`src/rtl/boot_rom_copier.sv`:
```
// Boot ROM to instruction-RAM copier with a running additive checksum.
// Alternates a one-cycle ROM read with a req/gnt RAM write per word.
module boot_rom_copier #(
  parameter int ROM_AW    = 10,
  parameter int ROM_WORDS = 800,
  parameter int LEN_W     = 11
) (
  input  logic              CLK,
  input  logic              RST,
  input  logic              start_i,
  input  logic [ROM_AW-1:0] src_i,
  input  logic [31:0]       dst_i,
  input  logic [LEN_W-1:0]  len_i,
  output logic              rom_csn_o,
  output logic [ROM_AW-1:0] rom_a_o,
  input  logic [31:0]       rom_q_i,
  output logic              ram_req_o,
  output logic [31:0]       ram_addr_o,
  output logic [31:0]       ram_wdata_o,
  output logic [3:0]        ram_be_o,
  input  logic              ram_gnt_i,
  output logic              busy_o,
  output logic              done_o,
  output logic              err_o,
  output logic [31:0]       checksum_o
);

  typedef enum logic [1:0] {IDLE, RD, WR, DONE} state_t;

  state_t            state, state_n;
  logic [ROM_AW-1:0] src, rom_a;
  logic [31:0]       dst, sum;
  logic [LEN_W-1:0]  rem;
  logic              err;
  logic [LEN_W:0]    end_w;
  logic              range_bad, go, wr_fire;

  // End of range at LEN_W+1 bits so src+len cannot wrap
  assign end_w     = (LEN_W+1)'(src_i) + (LEN_W+1)'(len_i);
  assign range_bad = end_w > (LEN_W+1)'(ROM_WORDS);
  assign go        = (state == IDLE) && start_i;
  assign wr_fire   = (state == WR) && ram_gnt_i;

  always_comb begin
    state_n = state;
    unique case (state)
      IDLE: if (start_i)
              state_n = (range_bad || len_i == '0) ? DONE : RD;
      RD:   state_n = WR;
      WR:   if (ram_gnt_i)
              state_n = (rem == LEN_W'(1)) ? DONE : RD;
      DONE: state_n = IDLE;
      default: state_n = IDLE;
    endcase
  end

  always_ff @(posedge CLK or posedge RST) begin
    if (RST) begin
      state <= IDLE;
      src   <= '0;
      rom_a <= '0;
      dst   <= '0;
      rem   <= '0;
      sum   <= '0;
      err   <= 1'b0;
    end else begin
      state <= state_n;
      if (go) begin
        src <= src_i;
        dst <= dst_i;
        rem <= len_i;
        sum <= '0;
        err <= range_bad;
      end
      // Remember the last issued address so it holds while idle
      if (state == RD)
        rom_a <= src;
      if (wr_fire) begin
        sum <= sum + rom_q_i;
        src <= src + ROM_AW'(1);
        dst <= dst + 32'd4;
        rem <= rem - LEN_W'(1);
      end
    end
  end

  assign rom_csn_o   = (state != RD);
  assign rom_a_o     = (state == RD) ? src : rom_a;
  assign ram_req_o   = (state == WR);
  assign ram_addr_o  = (state == WR) ? dst : 32'd0;
  assign ram_wdata_o = (state == WR) ? rom_q_i : 32'd0;
  assign ram_be_o    = 4'hF;
  assign busy_o      = (state != IDLE);
  assign done_o      = (state == DONE);
  assign err_o       = err;
  assign checksum_o  = sum;

endmodule

```
`config.mk`:
```
export PLATFORM = asap7
export DESIGN_NAME = boot_rom_copier
export DESIGN_NICKNAME = d
export VERILOG_FILES = /design/src/rtl/boot_rom_copier.sv
export SDC_FILE = /design/constraint.sdc
export NUM_CORES = 1
export LEC_CHECK = 0
export BUFFER_PORTS_ARGS = -buffer_cell BUFx3_ASAP7_75t_R
export CAP_MARGIN = 25
export CORE_ASPECT_RATIO = 0.6
export CORE_MARGIN = 1
export CORE_UTILIZATION = 45
export CORNER = TC
export CTS_CLUSTER_SIZE = 14
export DETAILED_ROUTE_END_ITERATION = 16
export GPL_TIMING_DRIVEN = 0
export PLACE_DENSITY = 0.77
export RECOVER_POWER = 50
export SLEW_MARGIN = 20
export SYNTH_ARGS = -nofsm -noshare
export SYNTH_HDL_FRONTEND = slang
export SYNTH_SLANG_ARGS = --single-unit
```
`constraint.sdc`:
```
# times in ps, capacitances in fF
create_clock -name CLK -period 1526 [get_ports CLK]
set_clock_uncertainty 10 [all_clocks]
set_input_delay 305.2 -clock CLK [delete_from_list [all_inputs] [get_ports CLK]]
set_output_delay 305.2 -clock CLK [all_outputs]
set_load 0.5 [all_outputs]
```
# Word level (Yosys, flattened, before mapping)
# Index checks and enable logic that the tools add are counted.
# totals
register_bits	98
input_bits	89
out_inout_bits	115
word_cells	44
# classes
add_sub_neg	5
n_lt_le_gt_ge	1
eq_ne	7
mux	16
n_reduce_logical	8
# op_table
operator	n
2-to-1 mux 32 bit	6
adder 32 x 3 -> 32 bit, second input constant	1
adder 32 bit	1
2-to-1 mux 10 bit	3
2-to-1 mux 11 bit	2
adder 10 x 11 -> 12 bit	1
> comparator 12 x 10 -> 1 bit, second input constant	1
equality test 11 x 1 -> 1 bit, second input constant	1
logical NOT 11 bit	1
subtractor 11 x 1 -> 11 bit, second input constant	1
adder 10 x 1 -> 10 bit, second input constant	1
2-to-1 mux 2 bit	4
one-hot mux 2 bit (4 select lines)	1
equality test 2 bit, second input constant	2
inequality test 2 x 1 -> 1 bit, second input constant	2
nonzero test 2 bit	2
equality test 2 x 1 -> 1 bit, second input constant	1
logical AND 1 bit	2
logical NOT 2 bit	1
inequality test 2 bit, second input constant	1
AND reduction 2 bit	1
logical OR 1 bit	1

# Logic depth before layout (Yosys ltp)
# Gate-level depths: netlist (run 1).
# logic_depth
word_depth	6
depth_mapped	13
mapped_depth_nobuf	13

# Least setup slack after synthesis (run 1)
# OpenSTA, ideal clock, no wires.
# synth_path
kind	input to output
start	input rom_q_i[23]
end	output ram_wdata_o[23]
arrival_time_ps	355.9
t_required_ps	1210.8
path_slack_ps	854.9
stages	2
path_buffers	1
cell_sequence	BUFx2 AND3x1
# synth_between
elab_chain_cells	1
# synth_rtl
item	line	rtl
from (decl)	16	input logic [31:0] rom_q_i,
2-to-1 mux 32 bit	91	assign ram_wdata_o = (state == WR) ? rom_q_i : 32'd0;
to (decl)	19	output logic [31:0] ram_wdata_o,
# Every way passes these cells.

# Worst setup path in the final report (run 1)
# layout_path
start	input rom_q_i[28]
end	output ram_wdata_o[28]
# Same word-level chain as after synthesis.

==> run_results.csv, run 1 <==
group,metric,value,unit
critical_path,slowest_stage,"AND3x1",
logic_synthesis,synth_xor_area_share,7.62,%
timing,fin_crit_sh,45.3,%
critical_path,cpPeakStageDelay,28,ps
detailed_routing,wl,3460,um
detailed_routing,via_per_inst,7.94,
detailed_routing,vias,10947,
logic_synthesis,synth-simple-area-share,22.0,%
hold_path,hold_path.class,"flop to flop",
logic_synthesis,avgSynthCellArea,0.123,sq um
pwr,p_leak,113,nW
timing,setup_tns,0,ps
clocking,ctsHoldBuffers,0,
logic_synthesis,synth_comb_area_leader,"compound AO/OA/AOI/OAI gates",
critical_path,worstPathCellList,"BUFx2 > AND3x1 > BUFx3",
clocking,clockRootBuffer,"BUFx4",
detailed_routing,detail-route-antenna-nets,0,
finish,seq_area,37.1,sq um
global_routing,use_m3,19.9,%
logic_synthesis,yosysUniqueCellTypes,38,
finish,drive_above_1_share,37.7,%
timing,layout_min_cycle_time,691,ps
finish,num_antenna_cells,0,
logic_synthesis,ys_ff_latch,98,
logic_synthesis,synth_top_area_share,31.0,%
global_routing,top_usage_layer,"M2",
timing,finalHoldViolations,0,
finish,area_growth,21.6,%
logic_synthesis,async_reset_ff_share,100,%
finish,final_area,146,sq um
clocking,cts_tree,"done",
detailed_routing,drt_iter0_drc,367,
critical_path,r2r_setup_slack,919,ps
die,rows,46,
critical_path,timing.rr.start,"dst[3]$_DFFE_PP0P_",
clocking,h-tree-depth,3,
critical_path,crit_fanout,6,
timing,relSlewSlack,31.4,%
die,die_area,338,sq um
die,die_w,23.1,um
critical_path,reg2reg_depth,11,
global_routing,grt.total_usage,12.1,%
place,hpwlAfterDp,2700,um
logic_synthesis,yosysTopAreaCell,"DFFASRHQNx1",
timing,setup_viol,0,
die,core_area,261,sq um
die,initial_utilization,46.0,%
finish,multiInputGateArea,73.0,sq um
critical_path,start_kind,"input pin",
global_routing,grt_pass1_vias,9458,
die,io_pins,204,
die,die_h,14.6,um
clocking,cts-resized-gates,0,
finish,fill_cells,1438,
place,gp_congestion,0.578,
detailed_routing,drt_pre_antenna_iters,4,
place,port-buffer-count,193,
outcome,status,"completed",
detailed_routing,drc_errors,0,
clocking,cts_buffers,9,
logic_synthesis,syn_inst,974,
critical_path,critPathCapture,"ram_wdata_o[28]",
logic_synthesis,synth.yosys.seq_area_share,31.0,%
logic_synthesis,synthFlopType,"DFFASRHQNx1",
place,place_area,145,sq um
global_routing,grt_max_degree,46,
clocking,clkSlewWorstSetupHoldPaths,31,ps
logic_synthesis,post_synth_fa_ha_maj_area_fraction,3.23,%
clocking,clock_path_buffers,2,
critical_path,cp-end-kind,"output port",
pwr,power.density,4110,nW/um^2
logic_synthesis,syn_area,120,sq um
logic_synthesis,synth_compound_area_share,28.0,%
global_routing,gr-usage-m4,4.75,%
run,maxCapViolCount,0,
clocking,cts_sinks,98,
logic_synthesis,synth.area.top_cells,"DFFASRHQNx1 (31%), AO21x1 (10%), AND3x1 (7.7%)",
global_routing,grt_pass1_wl,5140,um
critical_path,crit_start,"rom_q_i[28]",
timing,fmax,1.45,GHz
timing,worst_pin_slew,219,ps
global_routing,grt-ovfl-total,0,
critical_path,r2r_end,"dst[31]$_DFFE_PP0P_",
critical_path,worst-setup-path-type,"input pin to output port",
clocking,post_cts.repair.setup_buffers,0,
pwr,ir_worst_vdd,1130,uV
critical_path,required,1211,ps
clocking,clock_latency,70,ps
detailed_routing,wire_per_inst,2.51,um
logic_synthesis,yosysWarningCount,1,
finish,nNetsFinal,1371,
critical_path,cp_data_arrival_time,376,ps
global_routing,use_m2,32.4,%
timing,maxSlewViolCount,0,
timing,rsz0062_at_grt,"no",
## metrics by stage
stage | setup slack, ps | util, % | total power (W) | hold WS (ps) | instances
floorplan | 855 | - | 0.000447 | 45.8 | 1075
global placement | 815 | 55.2 | 0.000547 | 48.0 | 1360
detailed placement | 813 | 55.5 | 0.000552 | 48.3 | 1362
CTS | 835 | 56.2 | 0.000599 | 47.4 | 1378
global route | 831 | 55.9 | 0.000622 | 48.6 | 1378
finish | 835 | 55.9 | 0.000600 | 47.5 | 1378
## flip-flops by register name, summed over array words and instances, names as in the netlist
name,flops
dst,32
src,10
err_o,1
checksum_o,32
rom_a,10
state,2
rem,11
## layer usage
| metal | routed length, um | up-vias | share of wire (%) |
|---|---|---|---|
| M1 | - | 3943 | - |
| M6 | 0 | 0 | 0 |
| M4 | 577 | 136 | 17 |
| M3 | 1400 | 1010 | 40 |
| M7 | 0 | - | 0 |
| M5 | 109 | 0 | 3.1 |
| M2 | 1370 | 5858 | 40 |
## report_power, final
part / total (W) / switching (W) / internal [W]
Sequential: 0.000157 / 0.0000346 / 0.000122
Clock: 0.0000480 / 0.0000271 / 0.0000209
Combinational: 0.000395 / 0.000194 / 0.000201
## cell usage in the layout (no fill, tap or decap), types with 3 or more instances in the layout
| cell type | count |
|---|---|
| AOI211x1 | 4 |
| AND3x1 | 105 |
| NAND2x1 | 37 |
| OAI22x1 | 3 |
| AO22x1 | 4 |
| OR3x1 | 28 |
| BUFx2 | 64 |
| AO32x1 | 36 |
| OR4x1 | 10 |
| BUFx4 | 10 |
| XNOR2x2 | 43 |
| AO21x1 | 137 |
| OAI21x1 | 35 |
| BUFx3 | 189 |
| OA222x2 | 3 |
| AND4x1 | 13 |
| BUFx10 | 3 |
| DFFASRHQNx1 | 98 |
| OR2x2 | 23 |
| OA21x2 | 33 |
| TIEHIx1 | 102 |
| XOR2x2 | 14 |
| INVx1 | 127 |
| OA211x2 | 21 |
| NOR2x1 | 28 |
| OA31x2 | 3 |
| AND2x2 | 44 |
| AND5x1 | 3 |
| AO221x1 | 15 |
| AOI21x1 | 8 |
| MAJx2 | 28 |
## logic make-up after synthesis
logic type | count (synthesis)
AND/OR/NAND/NOR | 295
adder cells (fa/ha/maj) | 29
other | 1
AO/OA/AOI/OAI | 310
buffers and inverters | 184
XOR/XNOR | 57
flip-flops | 98
## cells in the mapped netlist, types with 13 or more instances
library cell	instances
XNOR2x2	43
DFFASRHQNx1	98
INVx1	127
NAND2x1	37
AND4x1	13
AO221x1	15
OR3x1	28
OR2x2	23
BUFx2	56
AO21x1	137
AND3x1	105
OA211x2	21
OA21x2	33
AO32x1	36
XOR2x2	14
AND2x2	44
MAJx2	28
OAI21x1	35
NOR2x1	28
## worst min path at each step
stage | cells past startpoint | from | end | slack, ps
floorplan | 1 | checksum_o[1]$_DFFE_PP0P_ | checksum_o[1]$_DFFE_PP0P_ | 46
global placement | 1 | checksum_o[1]$_DFFE_PP0P_ | checksum_o[1]$_DFFE_PP0P_ | 48
detailed placement | 1 | checksum_o[1]$_DFFE_PP0P_ | checksum_o[1]$_DFFE_PP0P_ | 48
CTS | 1 | checksum_o[1]$_DFFE_PP0P_ | checksum_o[1]$_DFFE_PP0P_ | 47
global route | 1 | checksum_o[1]$_DFFE_PP0P_ | checksum_o[1]$_DFFE_PP0P_ | 49
finish | 1 | checksum_o[1]$_DFFE_PP0P_ | checksum_o[1]$_DFFE_PP0P_ | 48
## area by class of cell
cell class                 count  share of cell area, %
tap                           92                   1.84
buffer                        57                   2.87
multi-input combinational    691                   50.1
tie                          102                   3.06
sequential                    98                   25.5
timing repair buffer         195                   11.6
clock inverter                 2                  0.130
inverter                     127                   3.81
clock buffer                  14                   1.15
## worst max-delay path: cells and delay by family
kind                   cells  cell delay [ps]
buffers and inverters      2               42
AND/OR/NAND/NOR            1               28
No activity file was read; power rests on OpenSTA's default activity.
==> run 2, diff against run 1 <==
PLACE_DENSITY = 0.8   (was 0.77)
clock period = 605 ps   (was 1526 ps; I/O delays follow)
==> run 2 against run 1 <==
Cell count grew 0.22%. Via count grew 1.4%. Clock power grew 150%. Combinational power grew to 2.5 times the previous value. Cell area shrank 0.12%. Worst setup slack lost 810 ps. Die area is the same. Largest cell class unchanged. Largest power group unchanged.
==> run_results.csv, run 2 (synthesis gave the netlist of run 1 again) <==
group,metric,value,unit
hold_path,hold_path.class,"flop to flop",
critical_path,reg2reg_depth,11,
hold_path,hold_depth,1,
timing,setup_viol,0,
die,rows,46,
clocking,post_cts.repair.setup_buffers,0,
critical_path,timing.rr.start,"dst[4]$_DFFE_PP0P_",
pwr,power.density,10300,nW/um^2
critical_path,cp-end-kind,"flop",
clocking,clock_latency,71,ps
clocking,cts_buffers,9,
place,pre_cts_ws,9.91,ps
timing,layout_min_cycle_time,582,ps
timing,rsz0062_at_grt,"no",
timing,fin_crit_sh,96.2,%
detailed_routing,detail-route-antenna-nets,0,
pwr,ir_worst_vdd,2640,uV
die,die_area,338,sq um
critical_path,worst-setup-path-type,"flop to flop",
die,core_area,261,sq um
detailed_routing,wl,3470,um
clocking,h-tree-depth,3,
die,io_pins,204,
global_routing,grt_pass1_vias,9645,
place,place_area,145,sq um
timing,worst_pin_slew,218,ps
finish,layout_common_cells,"BUFx3 (162), AO21x1 (137), INVx1 (127), AND3x1 (105), TIEHIx1 (102)",
finish,fill_cells,1412,
finish,area_growth,21.5,%
critical_path,cp_data_arrival_time,638,ps
global_routing,grt-ovfl-total,0,
critical_path,r2r_setup_slack,23,ps
detailed_routing,drc_errors,0,
timing,fmax,1.72,GHz
die,die_h,14.6,um
clocking,cts_sinks,98,
detailed_routing,drt_pre_antenna_iters,4,
place,port-buffer-count,193,
timing,maxSlewViolCount,0,
global_routing,grt_max_degree,46,
finish,final_area,146,sq um
clocking,ctsHoldBuffers,0,
critical_path,required,661,ps
run,maxCapViolCount,0,
pwr,p_leak,112,nW
hold_path,holdPathEnd,"checksum_o[1]$_DFFE_PP0P_",
timing,setup_tns,0,ps
clocking,clockRootBuffer,"BUFx4",
detailed_routing,vias,11099,
clocking,clock_path_buffers,2,
timing,relSlewSlack,31.8,%
timing,finalHoldViolations,0,
clocking,cts_tree,"done",
finish,nNetsFinal,1374,
finish,multiInputGateArea,73.0,sq um
finish,seq_area,37.1,sq um
place,hpwlAfterDp,2730,um
place,dp.cells,1362,
outcome,status,"completed",
place,gp_congestion,0.581,
finish,final_cells,1381,
critical_path,crit_fanout,6,
detailed_routing,via_per_inst,8.04,
finish,layout_commonest_cell,"BUFx3",
critical_path,r2r_end,"dst[31]$_DFFE_PP0P_",
detailed_routing,wire_per_inst,2.52,um
clocking,cts-resized-gates,0,
finish,drive_above_1_share,37.9,%
clocking,clkSlewWorstSetupHoldPaths,30,ps
timing,whs,47.6,ps
detailed_routing,drt_iter0_drc,304,
timing,setup_ws,22.7,ps
global_routing,grt_pass1_wl,5170,um
global_routing,grt.total_usage,12.1,%
die,initial_utilization,46.0,%
finish,num_antenna_cells,0,
die,die_w,23.1,um
critical_path,start_kind,"flop",
hold_path,hold_start,"checksum_o[1]$_DFFE_PP0P_",
## run 2: cell types whose count changed in the layout (fill, tap and decap cells not counted)
cell    previous run  this run
INVx5              1         0
INVx3              0         1
INVx4              1         2
BUFx10             3         0
BUFx8              0         4
BUFx2             64        92
BUFx3            189       162
## run 2: cell type report
type,instances,area share [%]
Buffer,57,2.87
Clock inverter,3,0.170
Timing Repair Buffer,198,11.5
Tap cell,92,1.84
Clock buffer,13,1.11
Multi-Input combinational cell,691,50.1
Tie cell,102,3.06
Inverter,127,3.81
Sequential cell,98,25.5
## run 2: per-stage QoR
stage	power, W	utilization [%]
CTS	0.00151	56.2
global placement	0.00138	55.2
global route	0.00156	55.9
floorplan	0.00113	-
finish	0.00151	55.9
detailed placement	0.00139	55.5
## run 2: worst max path at each step
stage / start / endpoint / slack [ps] / cells past startpoint
6_report: dst[4]$_DFFE_PP0P_ / dst[31]$_DFFE_PP0P_ / 23 / 11
4_1_cts: dst[3]$_DFFE_PP0P_ / dst[31]$_DFFE_PP0P_ / 5 / 11
5_1_grt: dst[4]$_DFFE_PP0P_ / dst[31]$_DFFE_PP0P_ / 10 / 11
3_5_place_dp: dst[3]$_DFFE_PP0P_ / dst[31]$_DFFE_PP0P_ / 10 / 11
3_3_place_gp: dst[3]$_DFFE_PP0P_ / dst[31]$_DFFE_PP0P_ / 11 / 11
2_1_floorplan: dst[3]$_DFFE_PP0P_ / dst[31]$_DFFE_PP0P_ / 42 / 11
## run 2: worst max-delay path, stage by stage (launching register included)
cell	delay [ps]
DFFASRHQNx1	75
OR5x1	64
OR4x1	51
OR4x1	55
OR4x1	53
OR3x1	44
OR4x1	55
OR3x1	45
OR3x1	41
OR3x1	31
AO32x1	30
AO21x1	22
## run 2: layer usage
metal | vias to the layer above | routed length, um | GRT usage [%]
M4 | 125 | 565 | 4.79
M6 | 0 | 0 | 0
M3 | 993 | 1450 | 21.1
M7 | - | 0 | 0
M5 | 0 | 110 | 2.55
M2 | 6032 | 1340 | 31.3
M1 | 3949 | - | -
## run 2: where the power goes
group	internal, W	switching (W)
logic	0.000499	0.000492
registers	0.000308	0.0000869
clock network	0.0000512	0.0000682
==> run 3, diff against run 2 <==
CORE_MARGIN = 0.75   (was 1)
PLACE_DENSITY = 0.77   (was 0.8)
clock period = 560 ps   (was 605 ps; I/O delays follow)
==> run 3 against run 2 <==
Clock-buffer cell count decreased by 1. Cell count increased by 0.22%. Combinational power increased by 8%. Wire length decreased by 2.0%. Clock power about the same. Critical path depth unchanged. Register-to-register slack got worse by 13 ps. Global-route usage increased by 0.65 points. Cell area about the same. Worst setup slack got worse by 13 ps. Worst hold slack improved by 0.55 ps. Highest routed layer unchanged.
==> run_results.csv, run 3 (synthesis gave the netlist of run 1 again) <==
group,metric,value,unit
detailed_routing,drc_errors,0,
clocking,cts_buffers,9,
global_routing,grt_max_degree,38,
pwr,p_leak,112,nW
detailed_routing,detail-route-antenna-nets,0,
critical_path,cpPeakStageDelay,71,ps
timing,layout_min_cycle_time,550,ps
die,rows,46,
critical_path,cp_data_arrival_time,606,ps
place,hpwlAfterDp,2650,um
global_routing,grt-ovfl-total,0,
die,core_area,262,sq um
critical_path,r2r_end,"dst[31]$_DFFE_PP0P_",
critical_path,r2r_setup_slack,10,ps
critical_path,critPathCapture,"dst[31]$_DFFE_PP0P_",
timing,worst_pin_slew,281,ps
clocking,clkSlewWorstSetupHoldPaths,31,ps
clocking,clock_path_buffers,2,
die,die_w,22.6,um
global_routing,grt.total_usage,12.8,%
critical_path,slowest_stage,"DFFASRHQNx1",
die,initial_utilization,45.9,%
critical_path,crit_fanout,5,
global_routing,grt_pass1_wl,5120,um
critical_path,cp-end-kind,"flop",
place,port-buffer-count,193,
timing,fin_crit_sh,98.3,%
finish,nNetsFinal,1377,
clocking,ctsHoldBuffers,0,
clocking,cts_tree,"done",
critical_path,crit_start,"dst[6]$_DFFE_PP0P_",
critical_path,worst-setup-path-type,"flop to flop",
critical_path,reg2reg_depth,11,
detailed_routing,vias,11076,
hold_path,hold_path.class,"flop to flop",
critical_path,required,615,ps
timing,finalHoldViolations,0,
finish,layout_commonest_cell,"BUFx3",
critical_path,start_kind,"flop",
die,die_area,319,sq um
run,maxCapViolCount,0,
critical_path,cp.depth,11,
critical_path,worstPathCellList,"OR5x1 > OR4x1 > OR4x1 > OR4x1 > OR3x1 > OR4x1 > OR3x1 > OR3x1 > OR3x1 > AO32x1 > AO21x1",
timing,setup_viol,0,
place,gp_congestion,0.573,
die,io_pins,204,
timing,maxSlewViolCount,0,
outcome,status,"completed",
timing,relSlewSlack,12.1,%
finish,layout_common_cells,"BUFx3 (165), AO21x1 (137), INVx1 (127), AND3x1 (105), TIEHIx1 (102)",
timing,fmax,1.82,GHz
detailed_routing,wl,3400,um
finish,drive_above_1_share,38.0,%
detailed_routing,via_per_inst,8.00,
clocking,clock_latency,71,ps
clocking,cts_sinks,98,
clocking,clockRootBuffer,"BUFx4",
timing,setup_ws,9.79,ps
pwr,power.density,11100,nW/um^2
finish,area_growth,21.5,%
critical_path,crit_buf_inv,0,
timing,rsz0062_at_grt,"no",
critical_path,crit_family,"simple AND/OR/NAND/NOR gates",
clocking,h-tree-depth,3,
detailed_routing,drt_iter0_drc,339,
finish,num_antenna_cells,0,
detailed_routing,drt_pre_antenna_iters,4,
finish,post-route-util,55.7,%
global_routing,grt_pass1_vias,9599,
detailed_routing,wire_per_inst,2.46,um
place,pre_cts_ws,-36.0,ps
critical_path,timing.rr.start,"dst[6]$_DFFE_PP0P_",
pwr,ir_worst_vdd,2560,uV
die,die_h,14.1,um
==> run 3: worst min path at each step <==
stage	start	end	slack, ps	cells after the start
CTS	RST	checksum_o[5]$_DFFE_PP0P_	39	2
detailed placement	checksum_o[1]$_DFFE_PP0P_	checksum_o[1]$_DFFE_PP0P_	48	1
global route	dst_i[31]	dst[31]$_DFFE_PP0P_	44	2
floorplan	checksum_o[1]$_DFFE_PP0P_	checksum_o[1]$_DFFE_PP0P_	46	1
finish	checksum_o[1]$_DFFE_PP0P_	checksum_o[1]$_DFFE_PP0P_	48	1
global placement	checksum_o[1]$_DFFE_PP0P_	checksum_o[1]$_DFFE_PP0P_	48	1
==> run 3: power by group <==
| group | switching [W] | total [W] | internal [W] |
|---|---|---|---|
| Clock | 0.0000738 | 0.000121 | 0.0000472 |
| Combinational | 0.000530 | 0.00107 | 0.000539 |
| Sequential | 0.0000921 | 0.000425 | 0.000333 |
| Total | 0.000696 | 0.00162 | 0.000919 |
==> run 3: routing by layer <==
metal	vias to the layer above	wire [um]	GRT usage, %
M7	-	0	0
M4	144	602	4.99
M1	3955	-	-
M6	0	0	0
M2	5931	1330	34.4
M5	0	96	2.57
M3	1046	1370	21.1
==> run 3: worst reg2reg max path: stages (launching register included) <==
cell and delay [ps]:
DFFASRHQNx1 71, OR5x1 59, OR4x1 46, OR4x1 43
OR4x1 49, OR3x1 44, OR4x1 54, OR3x1 45
OR3x1 42, OR3x1 32, AO32x1 29, AO21x1 22
==> run 3: final cells by class <==
cell class	count	area, sq um
Sequential cell	98	37.1
Inverter	127	5.55
Tap cell	92	2.68
Timing Repair Buffer	201	17.1
Clock inverter	4	0.292
Tie cell	102	4.46
Clock buffer	12	1.37
Buffer	57	4.18
Fill cell	1484	116
Multi-Input combinational cell	691	73.0
==> run 3: stage by stage <==
step	power [W]	instance area, sq um	std cells	hold WS (ps)	TNS, ps
final	0.00162	146	1384	48.2	0
after global placement	0.00149	144	1360	48.0	-49.1
after global routing	0.00168	146	1384	43.7	0
after floorplan	0.00122	124	1075	45.8	0
after detailed placement	0.00150	145	1362	48.4	-57.3
after CTS	0.00162	147	1383	39.1	0
==> run 3: timing repair <==
item / 4_1_cts / 5_1_grt
gates resized for setup: 0 / 0
pin swaps: 3 / 1
setup buffers: 5 / 1
endpoints found under the setup margin: 2 / 1
